## src/rtl/tdm_rx.sv

```systemverilog
// TDM receiver: deserialises one NUM_CH-slot serial audio stream into parallel
// samples and publishes all channels together once per complete frame.
module tdm_rx #(
  parameter int NUM_CH    = 8,
  parameter int SLOT_BITS = 32,
  parameter int DATA_BITS = 24
) (
  input  logic                        clk,
  input  logic                        rst_n,
  input  logic                        bclk,
  input  logic                        fsync,
  input  logic                        sdata,
  output logic signed [DATA_BITS-1:0] audio_out [0:NUM_CH-1],
  output logic                        data_request,
  output logic                        locked,
  output logic                        frame_err
);
  localparam int F   = NUM_CH * SLOT_BITS;
  localparam int CW  = $clog2(F);
  localparam int SW  = $clog2(SLOT_BITS);
  localparam int CHW = CW - SW;
  localparam logic [CW-1:0]  LAST_BIT  = CW'(F - 1);
  localparam logic [SW-1:0]  LAST_IDX  = SW'(DATA_BITS - 1);
  localparam logic [CHW-1:0] LAST_SLOT = CHW'(NUM_CH - 1);

  typedef enum logic {HUNT, RUN} state_t;

  state_t               state, state_nxt;
  logic [CW-1:0]        bit_cnt, cnt_nxt;
  logic                 err_nxt;
  logic [2:0]           bclk_sync;
  logic [1:0]           fsync_sync, sdata_sync;
  logic                 rise, fs, sd;
  logic [DATA_BITS-1:0] shreg, shift;
  logic [DATA_BITS-1:0] cap [NUM_CH];
  logic [CHW-1:0]       slot;
  logic [SW-1:0]        idx;

  // bclk gets a third stage so a rising edge is seen exactly once
  always_ff @(posedge clk or negedge rst_n) begin
    if (!rst_n) begin
      bclk_sync  <= '0;
      fsync_sync <= '0;
      sdata_sync <= '0;
    end else begin
      bclk_sync  <= {bclk_sync[1:0], bclk};
      fsync_sync <= {fsync_sync[0], fsync};
      sdata_sync <= {sdata_sync[0], sdata};
    end
  end

  assign rise   = bclk_sync[1] & ~bclk_sync[2];
  assign fs     = fsync_sync[1];
  assign sd     = sdata_sync[1];
  assign slot   = bit_cnt[CW-1:SW];
  assign idx    = bit_cnt[SW-1:0];
  assign shift  = {shreg[DATA_BITS-2:0], sd};
  assign locked = (state == RUN);

  always_ff @(posedge clk or negedge rst_n) begin
    if (!rst_n) begin
      state   <= HUNT;
      bit_cnt <= '0;
    end else begin
      state   <= state_nxt;
      bit_cnt <= cnt_nxt;
    end
  end

  // fsync on a rise marks the following rise as bit 0
  always_comb begin
    state_nxt = state;
    cnt_nxt   = bit_cnt;
    err_nxt   = 1'b0;
    if (rise) begin
      case (state)
        HUNT: begin
          if (fs) begin
            state_nxt = RUN;
            cnt_nxt   = '0;
          end
        end
        RUN: begin
          if (fs) begin
            cnt_nxt = '0;
            err_nxt = (bit_cnt != LAST_BIT);
          end else if (bit_cnt == LAST_BIT) begin
            cnt_nxt   = '0;
            err_nxt   = 1'b1;
            state_nxt = HUNT;
          end else begin
            cnt_nxt = bit_cnt + CW'(1);
          end
        end
        default: state_nxt = HUNT;
      endcase
    end
  end

  // An early fsync restarts bit_cnt, so a partial frame never reaches the last slot
  always_ff @(posedge clk or negedge rst_n) begin
    if (!rst_n) begin
      shreg        <= '0;
      data_request <= 1'b0;
      frame_err    <= 1'b0;
      for (int c = 0; c < NUM_CH; c++) begin
        cap[c]       <= '0;
        audio_out[c] <= '0;
      end
    end else begin
      data_request <= 1'b0;
      frame_err    <= err_nxt;
      if (rise && state == RUN && idx <= LAST_IDX) begin
        shreg <= shift;
        if (idx == LAST_IDX) begin
          cap[slot] <= shift;
          if (slot == LAST_SLOT) begin
            for (int c = 0; c < NUM_CH - 1; c++) audio_out[c] <= cap[c];
            audio_out[NUM_CH-1] <= shift;
            data_request        <= 1'b1;
          end
        end
      end
    end
  end
endmodule

```

## config.mk

```make
export PLATFORM = ihp-sg13g2
export DESIGN_NAME = tdm_rx
export DESIGN_NICKNAME = d
export VERILOG_FILES = /design/src/rtl/tdm_rx.sv
export SDC_FILE = /design/constraint.sdc
export NUM_CORES = 1
export LEC_CHECK = 0
export BUFFER_PORTS_ARGS = -buffer_cell sg13g2_buf_2
export CORE_MARGIN = 24
export CORE_UTILIZATION = 30
export DETAILED_ROUTE_END_ITERATION = 10
export GPL_ROUTABILITY_DRIVEN = 0
export PLACE_DENSITY = 0.56
export REMOVE_ABC_BUFFERS = 1
export SYNTH_ARGS = -nofsm -noshare
export SYNTH_HDL_FRONTEND = slang
export SYNTH_SLANG_ARGS = --single-unit
```

## constraint.sdc

```tcl
create_clock -name clk -period 2 [get_ports clk]
set_input_delay 0.4 -clock clk [delete_from_list [all_inputs] [get_ports clk]]
set_output_delay 0.4 -clock clk [all_outputs]
set_load 0.02 [all_outputs]
```

# Word level (Yosys, flattened, before mapping)
# Index checks and enable logic that the tools add are counted.
# W data, S select, Z words.
[totals] regBits=425 in_bits=5 out_inout_bits=195 elab_cells=61
[classes] addsub=1 n_lt_le_gt_ge=3 n_eq_ne=5 mux=18 bitwise_logic=4 n_reduce_logical=6
[op_table] op="$bwmux W192" n=1
[op_table] op="$demux W24 S3" n=1
[op_table] op="$mux W24" n=1
[op_table] op="$mux W8" n=3
[op_table] op="$pmux W8 S2" n=1
[op_table] op="$mux W1" n=10
[op_table] op="$add A8 B1 Y8 const B" n=1
[op_table] op="$eq A8 B8 Y1 const B" n=1
[op_table] op="$ne A8 B8 Y1 const B" n=1
[op_table] op="$eq A5 B5 Y1 const B" n=1
[op_table] op="$le A5 B5 Y1 const B" n=1
[op_table] op="$ge A4 B4 Y1 const B" n=1
[op_table] op="$lt A4 B1 Y1 const B" n=1
[op_table] op="$not A3 Y4" n=1
[op_table] op="$reduce_and A2 Y1" n=2
[op_table] op="$eq A3 B3 Y1 const B" n=1
[op_table] op="$logic_and A1 B1 Y1" n=3
[op_table] op="$reduce_and A3 Y1" n=1
[op_table] op="$ne A2 B2 Y1 const B" n=1
[op_table] op="$not A1 Y1" n=2
[op_table] op="$pmux W1 S2" n=1
[op_table] op="$and A1 B1 Y1" n=1

# Longest topological paths before layout
# Gate-level depths: netlist (run 1).
[logic_depth] ltp_word=6 depth_mapped=9 depth_no_buf=4

# Worst setup path before layout (run 1)
# No wires, ideal clock.
[synth_timing] path_kind="reg-to-reg" start="reg state, in the netlist locked" end="reg cap[27] in the netlist's numbering" setup_ns=0.122 arrival_time_ns=1.190 t_required_ns=1.878 slack_ns=0.688 stages_incl_launch_ff=9 path_buffers=4 period_less_slack_ns=1.312 path_cell_list="dfrbpq_1 buf_8 nand3b_1 buf_2 nor3_2 and3_1 buf_2 buf_8 mux2_1"
[synth_via] elab_chain_len=3
[synth_rtl] element="start, declared" line="28" text="state_t state, state_nxt;"
[synth_rtl] element="start signal, assigned" line="65" text="state <= state_nxt;"
[synth_rtl] element="$logic_and A1 B1 Y1 (2 in a row)" line="113" text="if (rise && state == RUN && idx <= LAST_IDX) begin"
[synth_rtl] element="$reduce_and A2 Y1 (no line)"
[synth_rtl] element="end signal, assigned by index" line="116" text="cap[slot] <= shift;"
[synth_rtl] element="end, declared" line="35" text="logic [DATA_BITS-1:0] cap [NUM_CH];"
# No other way between the ends.
# A chain may end at the register's enable or synchronous reset.

# Final worst setup path (run 1)
[layout_timing] start="reg state, in the netlist locked" end="reg audio_out[176] in the netlist's numbering"
[layout_via] elab_chain_len=3
[layout_rtl] element="$logic_and A1 B1 Y1 (2 in a row)" line="113"
[layout_rtl] element="$reduce_and A3 Y1 (no line)"
[layout_rtl] element="end signal, assigned by index" line="119" text="audio_out[NUM_CH-1] <= shift;"
[layout_rtl] element="end, declared" line="13" text="output logic signed [DATA_BITS-1:0] audio_out [0:NUM_CH-1],"
# No other way between the ends.

==> results of run 1 <==
-- layer usage --
layer	track usage [%]	up-vias	wire length [microns]
Metal4	0.0233	0	78
Metal1	-	4313	-
Metal2	10.3	3762	22700
Metal3	11.6	18	31300
Metal5	0	-	0
-- cell type report --
class,instances,area (sq um)
Sequential cell,401,19600
Timing Repair Buffer,374,3190
Multi-Input combinational cell,444,7540
Inverter,3,16.3
Clock buffer,66,2990
Clock inverter,1,5.44
Fill cell,5526,59400
-- power groups by stage --
| stage | Clock (W) | Combinational (W) | Sequential, W |
|---|---|---|---|
| finish | 0.00715 | 0.000479 | 0.0112 |
| detailed placement | 0 | 0.000495 | 0.0113 |
| global placement | 0 | 0.000491 | 0.0113 |
| global route | 0.00750 | 0.000542 | 0.0112 |
| floorplan | 0 | 0.000105 | 0.0113 |
| CTS | 0.00722 | 0.000496 | 0.0112 |
-- per-stage QoR --
| step | hold slack, ns | power, W | instance area [sq um] |
|---|---|---|---|
| 2_1_floorplan | 0.184 | 0.0114 | 27200 |
| 3_3_place_gp | 0.187 | 0.0118 | 30400 |
| 3_5_place_dp | 0.185 | 0.0118 | 30400 |
| 4_1_cts | 0.161 | 0.0189 | 33400 |
| 5_1_grt | 0.150 | 0.0193 | 33400 |
| 6_report | 0.192 | 0.0188 | 33400 |
-- worst max path at each step --
stage                             startpoint                    endpoint  slack (ns)
after CTS                 locked$_DFFE_PN0P_        cap[166]$_DFFE_PN0P_        0.28
after floorplan           locked$_DFFE_PN0P_    audio_out[0]$_DFFE_PN0P_       -5.49
after detailed placement  locked$_DFFE_PN0P_        cap[166]$_DFFE_PN0P_        0.29
after global placement    locked$_DFFE_PN0P_        cap[162]$_DFFE_PN0P_        0.33
final                     locked$_DFFE_PN0P_  audio_out[176]$_DFFE_PN0P_        0.28
after global routing      locked$_DFFE_PN0P_        cap[151]$_DFFE_PN0P_        0.16
-- layout by cell type, fill, tap and decap left out --
cell type / count
sg13g2_and3_1: 3
sg13g2_nor3_1: 6
sg13g2_nand2b_1: 2
sg13g2_mux2_1: 383
sg13g2_nand3b_1: 1
sg13g2_nor3_2: 1
sg13g2_dfrbpq_1: 401
sg13g2_buf_2: 224
sg13g2_buf_1: 143
sg13g2_xnor2_1: 1
sg13g2_nand2_1: 7
sg13g2_a22oi_1: 1
sg13g2_xor2_1: 3
sg13g2_a21o_1: 1
sg13g2_nor2b_1: 2
sg13g2_inv_1: 4
sg13g2_nor2_1: 15
sg13g2_buf_8: 2
sg13g2_nor4_1: 3
sg13g2_nor4_2: 1
sg13g2_buf_4: 5
sg13g2_nand3_1: 6
sg13g2_and2_1: 3
sg13g2_buf_16: 66
sg13g2_nand4_1: 3
sg13g2_o21ai_1: 2
-- logic make-up after synthesis --
group / count (synthesis) / share of synthesized area [%]
DFF: 401 / 69.4
muxes: 383 / 24.6
buffers and inverters: 80 / 3.93
and+or+nand+nor: 53 / 1.72
AOI/OAI and AO/OA: 4 / 0.147
xor gates and xnor gates: 4 / 0.205
-- flip-flops by register name, indices dropped and copies added (netlist names) --
register      count
sdata_sync        2
data_request      1
cap             168
bclk_sync         3
audio_out       192
locked            1
bit_cnt           8
fsync_sync        2
shreg            23
frame_err         1
==> results.txt, run 1 <==
----------------------------------------------------
[STA]
  Min Tclk post-route ... 1.72 ns
  Summed negative setup slack over all endpoints ... 0 ns
  Post-layout worst setup margin ... 0.283 ns
  Unrepaired setup endpoints after global routing ... no
  Final Setup Violations ... 0
  Max-fanout violation count ... 0
  Number of max-slew violations in the final report ... 0
  Final Hold Violating Endpoints ... 0
  Top achievable clock speed ... 582 MHz
  Share of the cycle needed by the critical path after routing ... 85.9%
  Slew margin rel. ... 85.3%
  Slew @ Worst Pin ... 0.369 ns
  Clock Skews ... 0.00518 ns

[Synth]
  Share of the yosys chip area belonging to registers ... 69.4%
  Synth Cell Area ... 28300 sq um
  Dominant synthesized flop cell ... sg13g2_dfrbpq_1
  Share of the synthesized area in the top cell type ... 69.4%
  Most numerous cell in the Yosys netlist ... sg13g2_dfrbpq_1
  Leading post-synthesis cells by cell area ... sg13g2_dfrbpq_1 (69%), sg13g2_mux2_1 (25%), sg13g2_buf_8 (1.9%), sg13g2_buf_1 (0.72%), sg13g2_buf_4 (0.72%)
  Largest area contributor in the synthesized netlist ... sg13g2_dfrbpq_1
  Number of warning messages in the yosys log ... 1
  Commonest cells in the netlist ... sg13g2_dfrbpq_1 (401), sg13g2_mux2_1 (383), sg13g2_buf_1 (28)
  Number of distinct library cells after synthesis ... 26
  Flip-flop and latch count after synthesis ... 401
  Post-Synthesis Cells ... 925
  Syn avg cell area ... 30.6 sq um

[Global route]
  Pin count of the biggest net entering global routing ... 9
  Total grt overflow ... 0
  Vias in the first global route ... 9339
  Overall routing resource usage ... 5.55%
  Wire length of the first global-routing pass ... 78300 microns
  Antenna violations before repair ... 0

[Clock tree]
  Clock tree sinks ... 401
  Latest clock arrival within the worst-skew pair ... 0.29 ns
  Buffers from clock root to sink, at most ... 3
  CTS HTree Levels ... 3
  Total CTS buffers ... 60
  Setup repair bufs after CTS ... 0
  Resized Gates After CTS ... 0
  CTS clk-pin slew, worst paths ... 0.02 ns
  Clock root buffer master ... sg13g2_buf_16
  Hold-fix buffer count after cts ... 0
  Clock tree from TritonCTS ... built

[Place]
  Post-placement setup slack ... 0.287 ns
  Post-DP HPWL ... 41200 microns
  Buffers added on ports ... 199
  # placed instances ... 1222

[Setup path]
  Critical path cell sequence ... nand3b_1, nor3_2, nand3_1, buf_4, buf_1, buf_1, mux2_1
  Crit path buf inv count ... 3
  RR Endpoint ... audio_out[176]$_DFFE_PN0P_
  Startpoint of the worst-slack reg-to-reg timing path ... locked$_DFFE_PN0P_
  Stages on the worst setup path ... 7
  Required time of the worst setup path ... 2.16 ns
  Maximum cell stage delay along the critical path ... 0.25 ns
  Worst Setup Start Kind ... flop
  Family of cells with the greatest summed delay on the critical path ... simple AND/OR/NAND/NOR gates
  Data arrival at the endpoint of the critical path ... 1.88 ns
  R2R setup slack ... 0.28 ns
  Max FO, Critical Path ... 8
  Worst-path cell with the longest stage delay ... sg13g2_dfrbpq_1
  Depth of the worst register-to-register path ... 7
  Critical path class ... flop to flop
  Critical Path Sink Type ... flop
  Critical path's most frequent cell ... sg13g2_buf_1

[Floorplanning]
  Tapcell Cnt ... 0
  Die area ... 126000 sq um
  Area inside the core boundary ... 92800 sq um
  Floorplan die height ... 355 microns
  Starting Density ... 30.5%
  Number of top-level design ports ... 200
  Horizontal die dimension ... 355 microns
  Core Rows ... 80

[Route]
  DRC violation count after routing ... 0
  Vias after detailed routing ... 8093
  First drt pass iteration count ... 4
  Routed wire length ... 54000 microns
  Average routed wire per standard cell ... 41.9 microns
  Via density ... 6.28
  Antenna Violating Nets Remaining ... 0
  Violation count after the first detailed-routing iteration ... 227

[Cells and area]
  Synth-to-Final Area Change ... 18.0%
  Diode insertion count for antenna repair ... 0
  Final standard cell utilization of the core ... 36.0%
  Number of standard cells in the layout, taps in and fillers out ... 1289
  Fraction of final layout cells with drive strength greater than 1 ... 23.2%
  # nets final ... 1289

[Power and ir drop]
  Leak pwr ... 3970 nW
  Power per Cell Area ... 564 nW/um^2
  Sw Share ... 14.9%
  VDD IR-drop max ... 7.17 mV
  Clock power frac ... 38.0%
  Internal ... 0.0160 W
  Comb pwr share ... 2.5%
  Reported net switching power ... 0.00281 W
  Share of total power in sequential cells ... 59.5%

[Run status]
  Run status ... finished, final reports clean

[Hold path]
  Hold_sp ... fsync_sync[0]$_DFF_PN0_
  Min-delay worst type ... flop to flop
  Number of cells traversed by the worst hold path ... 0
  Hold EP ... fsync_sync[1]$_DFF_PN0_

[Run]
  Maxcap violations ... 0

----------------------------------------------------
No activity file was read; power rests on OpenSTA's default activity.
==> run 2: changes to the inputs <==
--- a/config.mk
+++ b/config.mk
@@ -7,10 +7,10 @@
 export LEC_CHECK = 0
 export BUFFER_PORTS_ARGS = -buffer_cell sg13g2_buf_2
 export CORE_MARGIN = 24
-export CORE_UTILIZATION = 30
+export CORE_UTILIZATION = 35
 export DETAILED_ROUTE_END_ITERATION = 10
 export GPL_ROUTABILITY_DRIVEN = 0
-export PLACE_DENSITY = 0.56
+export PLACE_DENSITY = 0.62
 export REMOVE_ABC_BUFFERS = 1
 export SYNTH_ARGS = -nofsm -noshare
 export SYNTH_HDL_FRONTEND = slang
==> constraint.sdc (replaced) <==
create_clock -name clk -period 1.8 [get_ports clk]
set_input_delay 0.36 -clock clk [delete_from_list [all_inputs] [get_ports clk]]
set_output_delay 0.36 -clock clk [all_outputs]
set_load 0.02 [all_outputs]
==> results.txt, run 2 (synthesis gave the netlist of run 1 again) <==
----------------------------------------------------
[STA]
  Share of the cycle needed by the critical path after routing ... 89.6% (+3.7 points)
  Min Tclk post-route ... 1.61 ns (-0.105 ns)
  Clock Skews ... 0.0118 ns (+0.00658 ns)
  Number of max-slew violations in the final report ... 0 (unchanged)
  Slew @ Worst Pin ... 0.335 ns (-0.0338 ns)
  Final Setup Violations ... 0 (unchanged)
  Summed negative setup slack over all endpoints ... 0 ns (unchanged)
  Slew margin rel. ... 86.6% (+1.3 points)
  Max-fanout violation count ... 0 (unchanged)
  Unrepaired setup endpoints after global routing ... no
  Final Hold Violating Endpoints ... 0 (unchanged)
  Top achievable clock speed ... 620 MHz (+6.5%)

[Floorplanning]
  Starting Density ... 35.6% (+5.1 points)
  Die area ... 110000 sq um (-12%)
  Tapcell Cnt ... 0 (unchanged)
  Core Rows ... 74 (-7.5%)
  Number of top-level design ports ... 200 (unchanged)
  Horizontal die dimension ... 332 microns (-6.4%)
  Area inside the core boundary ... 79500 sq um (-14%)
  Floorplan die height ... 332 microns (-6.4%)

[Cells and area]
  Total area of multi-input combinational cells ... 7540 sq um (unchanged)
  Max reg flops ... 192 (unchanged)
  Diode insertion count for antenna repair ... 0 (unchanged)
  Filler cell count ... 4418 (-20%)
  Biggest registers after layout ... audio_out: 192 flops, cap: 168 flops, shreg: 23 flops
  Sequential cell area ... 19600 sq um (unchanged)
  Top library cells by usage in the layout, fill and taps aside ... sg13g2_dfrbpq_1 (401), sg13g2_mux2_1 (383), sg13g2_buf_2 (240)
  Fraction of final layout cells with drive strength greater than 1 ... 24.7% (+1.5 points)
  Top register by number of flip-flops ... audio_out
  Synth-to-Final Area Change ... 18.5%
  Commonest non-fill, non-tap cell in the layout ... sg13g2_dfrbpq_1
  # nets final ... 1297 (+0.62%)
  Number of standard cells in the layout, taps in and fillers out ... 1297 (+0.62%)

[Global route]
  Overall routing resource usage ... 5.97% (+0.42 points)
  Vias in the first global route ... 9377 (+0.41%)
  Antenna violations before repair ... 0 (unchanged)
  Wire length of the first global-routing pass ... 75500 microns (-3.5%)
  Total grt overflow ... 0 (unchanged)
  Pin count of the biggest net entering global routing ... 9 (unchanged)

[Route]
  Via density ... 6.31 (+0.54%)
  Average routed wire per standard cell ... 39.4 microns (-5.9%)
  First drt pass iteration count ... 4 (unchanged)
  DRC violation count after routing ... 0 (unchanged)
  Routed wire length ... 51100 microns (-5.3%)
  Antenna Violating Nets Remaining ... 0 (unchanged)
  Violation count after the first detailed-routing iteration ... 317 (+40%)
  Vias after detailed routing ... 8187 (+1.2%)

[Run]
  Maxcap violations ... 0 (unchanged)

[Place]
  # placed instances ... 1225 (+0.25%)
  Post-DP HPWL ... 38600 microns (-6.1%)
  Buffers added on ports ... 199 (unchanged)

[Clock tree]
  Total CTS buffers ... 60 (unchanged)
  Clock root buffer master ... sg13g2_buf_16
  Latest clock arrival within the worst-skew pair ... 0.29 ns (about the same)
  Clock tree sinks ... 401 (unchanged)
  CTS clk-pin slew, worst paths ... 0.02 ns (about the same)
  CTS HTree Levels ... 3 (unchanged)
  Clock tree from TritonCTS ... built
  Buffers from clock root to sink, at most ... 3 (unchanged)

[Setup path]
  Worst Setup Start Kind ... flop
  Critical path class ... flop to flop
  Critical Path Sink Type ... flop
  Data arrival at the endpoint of the critical path ... 1.78 ns (-0.10 ns)
  Required time of the worst setup path ... 1.96 ns (-0.20 ns)
  Max FO, Critical Path ... 8 (unchanged)

[Power and ir drop]
  Clock power frac ... 37.9% (about the same)
  Internal ... 0.0178 W (+11%)
  Leak pwr ... 3150 nW (-21%)
  Reported net switching power ... 0.00312 W (+11%)
  Comb pwr share ... 2.6% (about the same)
  Power per Cell Area ... 624 nW/um^2 (+11%)
  Share of total power in sequential cells ... 59.5% (about the same)
  Sw Share ... 14.9% (-0.018 points)
  VDD IR-drop max ... 7.62 mV (+6.2%)

[Hold path]
  Min-delay worst type ... input port to flop

[Run status]
  Run status ... finished, final reports clean

----------------------------------------------------
==> run 2: power groups by stage <==
stage                     sequential [W]  clock [W]  combinational, W
final                             0.0124    0.00794          0.000545
after global routing              0.0125    0.00832          0.000619
after CTS                         0.0124    0.00801          0.000563
after detailed placement          0.0125          0          0.000561
after global placement            0.0125          0          0.000555
after floorplan                   0.0126          0          0.000117
==> run 2: per-layer routing <==
| layer | GRT usage [%] | routed length, microns | part of all wire, % |
|---|---|---|---|
| Metal2 | 13.4 | 25700 | 50 |
| Metal5 | 0 | 0 | 0 |
| Metal4 | 0.0381 | 234 | 0.46 |
| Metal3 | 10.6 | 25200 | 49 |
==> run 2: through the flow <==
| stage | setup slack, ns | utilization (%) | power [W] | area [sq um] | hold WS (ns) |
|---|---|---|---|---|---|
| 2_1_floorplan | -5.69 | - | 0.0127 | 27200 | 0.184 |
| 3_3_place_gp | 0.0763 | 38.3 | 0.0131 | 30500 | 0.186 |
| 3_5_place_dp | -0.0223 | 38.3 | 0.0131 | 30500 | 0.190 |
| 4_1_cts | 0.136 | 42.1 | 0.0210 | 33500 | 0.126 |
| 5_1_grt | 0.0830 | 42.2 | 0.0214 | 33500 | 0.127 |
| 6_report | 0.187 | 42.2 | 0.0209 | 33500 | 0.170 |
==> run 2: layout make-up <==
class	count	area share [%]
Clock buffer	66	8.93
Clock inverter	1	0.0162
Inverter	3	0.0487
Multi-Input combinational cell	444	22.5
Sequential cell	401	58.6
Timing Repair Buffer	382	9.91
==> run 2: path summary, 6_finish.rpt <==
path	start	end	slack (ns)	cells after the start
hold reg to reg	bclk_sync[0]$_DFF_PN0_	bclk_sync[1]$_DFF_PN0_	0.19	0
setup / recovery	bit_cnt[0]$_DFFE_PN0P_	audio_out[120]$_DFFE_PN0P_	0.19	7
min in group asynchronous	rst_n	sdata_sync[0]$_DFF_PN0_	0.36	1
hold / removal	sdata	sdata_sync[0]$_DFF_PN0_	0.17	1
setup reg to reg	bit_cnt[0]$_DFFE_PN0P_	audio_out[120]$_DFFE_PN0P_	0.19	7
max in group asynchronous	rst_n	audio_out[9]$_DFFE_PN0P_	0.79	4
==> run 2: repair_timing <==
action / in CTS / in global routing
hold buffers: 0 / 0
pin swaps: 1 / 1
endpoints found under the setup margin: 20 / 2
resized for setup: 0 / 0
setup buffers: 3 / 2
==> run 2: critical path, stage by stage (launching register included) <==
cell             delay [ns]
sg13g2_dfrbpq_1        0.24
sg13g2_nand4_1         0.23
sg13g2_nor3_2          0.19
sg13g2_nand3_1         0.17
sg13g2_buf_4           0.14
sg13g2_buf_2           0.13
sg13g2_buf_1           0.20
sg13g2_mux2_1          0.18
==> run 3: changes to the inputs <==
--- a/config.mk
+++ b/config.mk
@@ -6,7 +6,7 @@
 export NUM_CORES = 1
 export LEC_CHECK = 0
 export BUFFER_PORTS_ARGS = -buffer_cell sg13g2_buf_2
-export CORE_MARGIN = 24
+export CORE_MARGIN = 17
 export CORE_UTILIZATION = 35
 export DETAILED_ROUTE_END_ITERATION = 10
 export GPL_ROUTABILITY_DRIVEN = 0
==> constraint.sdc (replaced) <==
create_clock -name clk -period 1.6 [get_ports clk]
set_input_delay 0.32 -clock clk [delete_from_list [all_inputs] [get_ports clk]]
set_output_delay 0.32 -clock clk [all_outputs]
set_load 0.02 [all_outputs]
==> results.txt, run 3 (synthesis gave the netlist of run 1 again) <==
----------------------------------------------------
[Setup path]
  Critical Path Sink Type ... flop
  Critical path class ... flop to flop
  Depth of the worst register-to-register path ... 7 (unchanged)
  Startpoint of the worst-slack reg-to-reg timing path ... bit_cnt[0]$_DFFE_PN0P_
  R2R setup slack ... 0.12 ns (-0.06 ns)
  Critical path cell sequence ... nand4_1, nor3_2, buf_1, nand3_1, buf_2, buf_1, mux2_1
  Required time of the worst setup path ... 1.76 ns (-0.20 ns)
  Worst Setup Start Kind ... flop
  Critical path's most frequent cell ... sg13g2_buf_1
  Maximum cell stage delay along the critical path ... 0.24 ns (about the same)
  Data arrival at the endpoint of the critical path ... 1.64 ns (-0.14 ns)
  Worst-path cell with the longest stage delay ... sg13g2_dfrbpq_1
  RR Endpoint ... cap[56]$_DFFE_PN0P_
  Max FO, Critical Path ... 8 (unchanged)

[Cells and area]
  Commonest non-fill, non-tap cell in the layout ... sg13g2_dfrbpq_1
  Diode insertion count for antenna repair ... 0 (unchanged)
  # nets final ... 1293 (-0.31%)
  Fraction of final layout cells with drive strength greater than 1 ... 25.9% (+1.2 points)
  Max reg flops ... 192 (unchanged)
  Synth-to-Final Area Change ... 19.1%
  Top register by number of flip-flops ... audio_out
  Top library cells by usage in the layout, fill and taps aside ... sg13g2_dfrbpq_1 (401), sg13g2_mux2_1 (383), sg13g2_buf_2 (238)
  Biggest registers after layout ... audio_out: 192 flops, cap: 168 flops, shreg: 23 flops

[Power and ir drop]
  VDD IR-drop max ... 6.58 mV (-14%)
  Power per Cell Area ... 699 nW/um^2 (+12%)
  Leak pwr ... 3140 nW (-0.29%)
  Sum of internal, switching and leakage power ... 0.0236 W (+13%)

[Clock tree]
  Hold-fix buffer count after cts ... 0 (unchanged)
  Buffers from clock root to sink, at most ... 3 (unchanged)
  Clock root buffer master ... sg13g2_buf_16
  CTS clk-pin slew, worst paths ... 0.03 ns (about the same)
  Total CTS buffers ... 60 (unchanged)
  Clock tree sinks ... 401 (unchanged)
  CTS HTree Levels ... 3 (unchanged)
  Latest clock arrival within the worst-skew pair ... 0.29 ns (about the same)
  Clock tree from TritonCTS ... built

[Place]
  Post-DP HPWL ... 35900 microns (-7.0%)
  Buffers added on ports ... 199 (unchanged)

[STA]
  Number of max-slew violations in the final report ... 0 (unchanged)
  Final Setup Violations ... 0 (unchanged)
  Unrepaired setup endpoints after global routing ... no
  Top achievable clock speed ... 678 MHz (+9.3%)
  Share of the cycle needed by the critical path after routing ... 92.2% (+2.6 points)
  Slew margin rel. ... 87.8% (+1.2 points)
  Clock Skews ... 0.00750 ns (-0.00427 ns)
  Slew @ Worst Pin ... 0.305 ns (-0.0298 ns)
  Max-fanout violation count ... 0 (unchanged)
  Summed negative setup slack over all endpoints ... 0 ns (unchanged)
  Min Tclk post-route ... 1.48 ns (-0.137 ns)
  Final Hold Violating Endpoints ... 0 (unchanged)

[Floorplanning]
  Tapcell Cnt ... 0 (unchanged)
  Number of top-level design ports ... 200 (unchanged)
  Area inside the core boundary ... 79400 sq um (-0.17%)
  Starting Density ... 35.7% (+0.060 points)
  Core Rows ... 74 (unchanged)
  Horizontal die dimension ... 318 microns (-4.2%)
  Die area ... 101000 sq um (-8.2%)
  Floorplan die height ... 318 microns (-4.2%)

[Route]
  Via density ... 6.31 (about the same)
  Routed wire length ... 48800 microns (-4.5%)
  First drt pass iteration count ... 4 (unchanged)
  Average routed wire per standard cell ... 37.8 microns (-4.2%)
  Violation count after the first detailed-routing iteration ... 320 (+0.95%)
  DRC violation count after routing ... 0 (unchanged)
  Vias after detailed routing ... 8154 (-0.40%)
  Antenna Violating Nets Remaining ... 0 (unchanged)

[Run status]
  Run status ... finished, final reports clean

[Global route]
  Wire length of the first global-routing pass ... 73000 microns (-3.3%)
  Pin count of the biggest net entering global routing ... 9 (unchanged)
  Total grt overflow ... 0 (unchanged)
  Antenna violations before repair ... 0 (unchanged)
  Vias in the first global route ... 9334 (-0.46%)
  Overall routing resource usage ... 6.25% (+0.28 points)

[Hold path]
  Hold_sp ... fsync
  Min-delay worst type ... input port to flop
  Hold EP ... fsync_sync[0]$_DFF_PN0_
  Number of cells traversed by the worst hold path ... 1 (unchanged)

[Run]
  Maxcap violations ... 0 (unchanged)

----------------------------------------------------
run 3: area by class of cell:
class	count	area, sq um
inverter	3	16.3
clock inverter	1	5.44
timing repair buffer	378	3500
clock buffer	66	2990
sequential	401	19600
multi-input combinational	444	7540
fill	4393	45700
run 3: worst max path at each step:
| stage | from | endpoint | slack, ns | cells past startpoint |
|---|---|---|---|---|
| 4_1_cts | bit_cnt[0]$_DFFE_PN0P_ | audio_out[15]$_DFFE_PN0P_ | 0.05 | 7 |
| 6_report | bit_cnt[0]$_DFFE_PN0P_ | cap[56]$_DFFE_PN0P_ | 0.12 | 7 |
| 3_3_place_gp | bit_cnt[0]$_DFFE_PN0P_ | audio_out[145]$_DFFE_PN0P_ | 0.1 | 7 |
| 5_1_grt | bit_cnt[0]$_DFFE_PN0P_ | cap[86]$_DFFE_PN0P_ | 0.002 | 7 |
| 3_5_place_dp | bit_cnt[0]$_DFFE_PN0P_ | audio_out[15]$_DFFE_PN0P_ | 0.04 | 7 |
| 2_1_floorplan | locked$_DFFE_PN0P_ | audio_out[0]$_DFFE_PN0P_ | -5.89 | 4 |
run 3: per-stage QoR:
stage                     std cells  worst slack, ns  hold slack (ns)  instance area (sq um)  utilization, %
after CTS                      1290           0.0469           0.0891                  33700            42.4
after floorplan                 848            -5.89            0.184                  27200               -
after global placement         1222           0.0986            0.185                  30700            38.6
after global routing           1293          0.00174           0.0827                  33700            42.5
after detailed placement       1223           0.0431            0.186                  30700            38.6
final                          1293            0.124            0.130                  33700            42.5
run 3: what timing repair did:
action,4_1_cts,5_1_grt
gates resized for setup,0,3
setup endpoints to repair,0,163
setup buffers,0,3
run 3: worst max-delay path, delay by kind of cell, from the launching register on:
family                 cells  cell delay (ns)
buffers and inverters      3             0.49
flip-flops                 1             0.24
multiplexers               1             0.15
AND/OR/NAND/NOR            3             0.48
run 3: metal layers:
metal,global-route usage [%],vias to the layer above,routed length (microns)
Metal5,0,-,0
Metal4,0,0,146
Metal3,11.1,31,24000
Metal2,14.2,3828,24700
Metal1,-,4295,-
run 3: where the power goes:
| group | switching [W] | total, W | internal (W) |
|---|---|---|---|
| logic | 0.000430 | 0.000633 | 0.000203 |
| clock network | 0.00298 | 0.00897 | 0.00599 |
| registers | 0.000128 | 0.0140 | 0.0138 |
| total | 0.00353 | 0.0236 | 0.0200 |
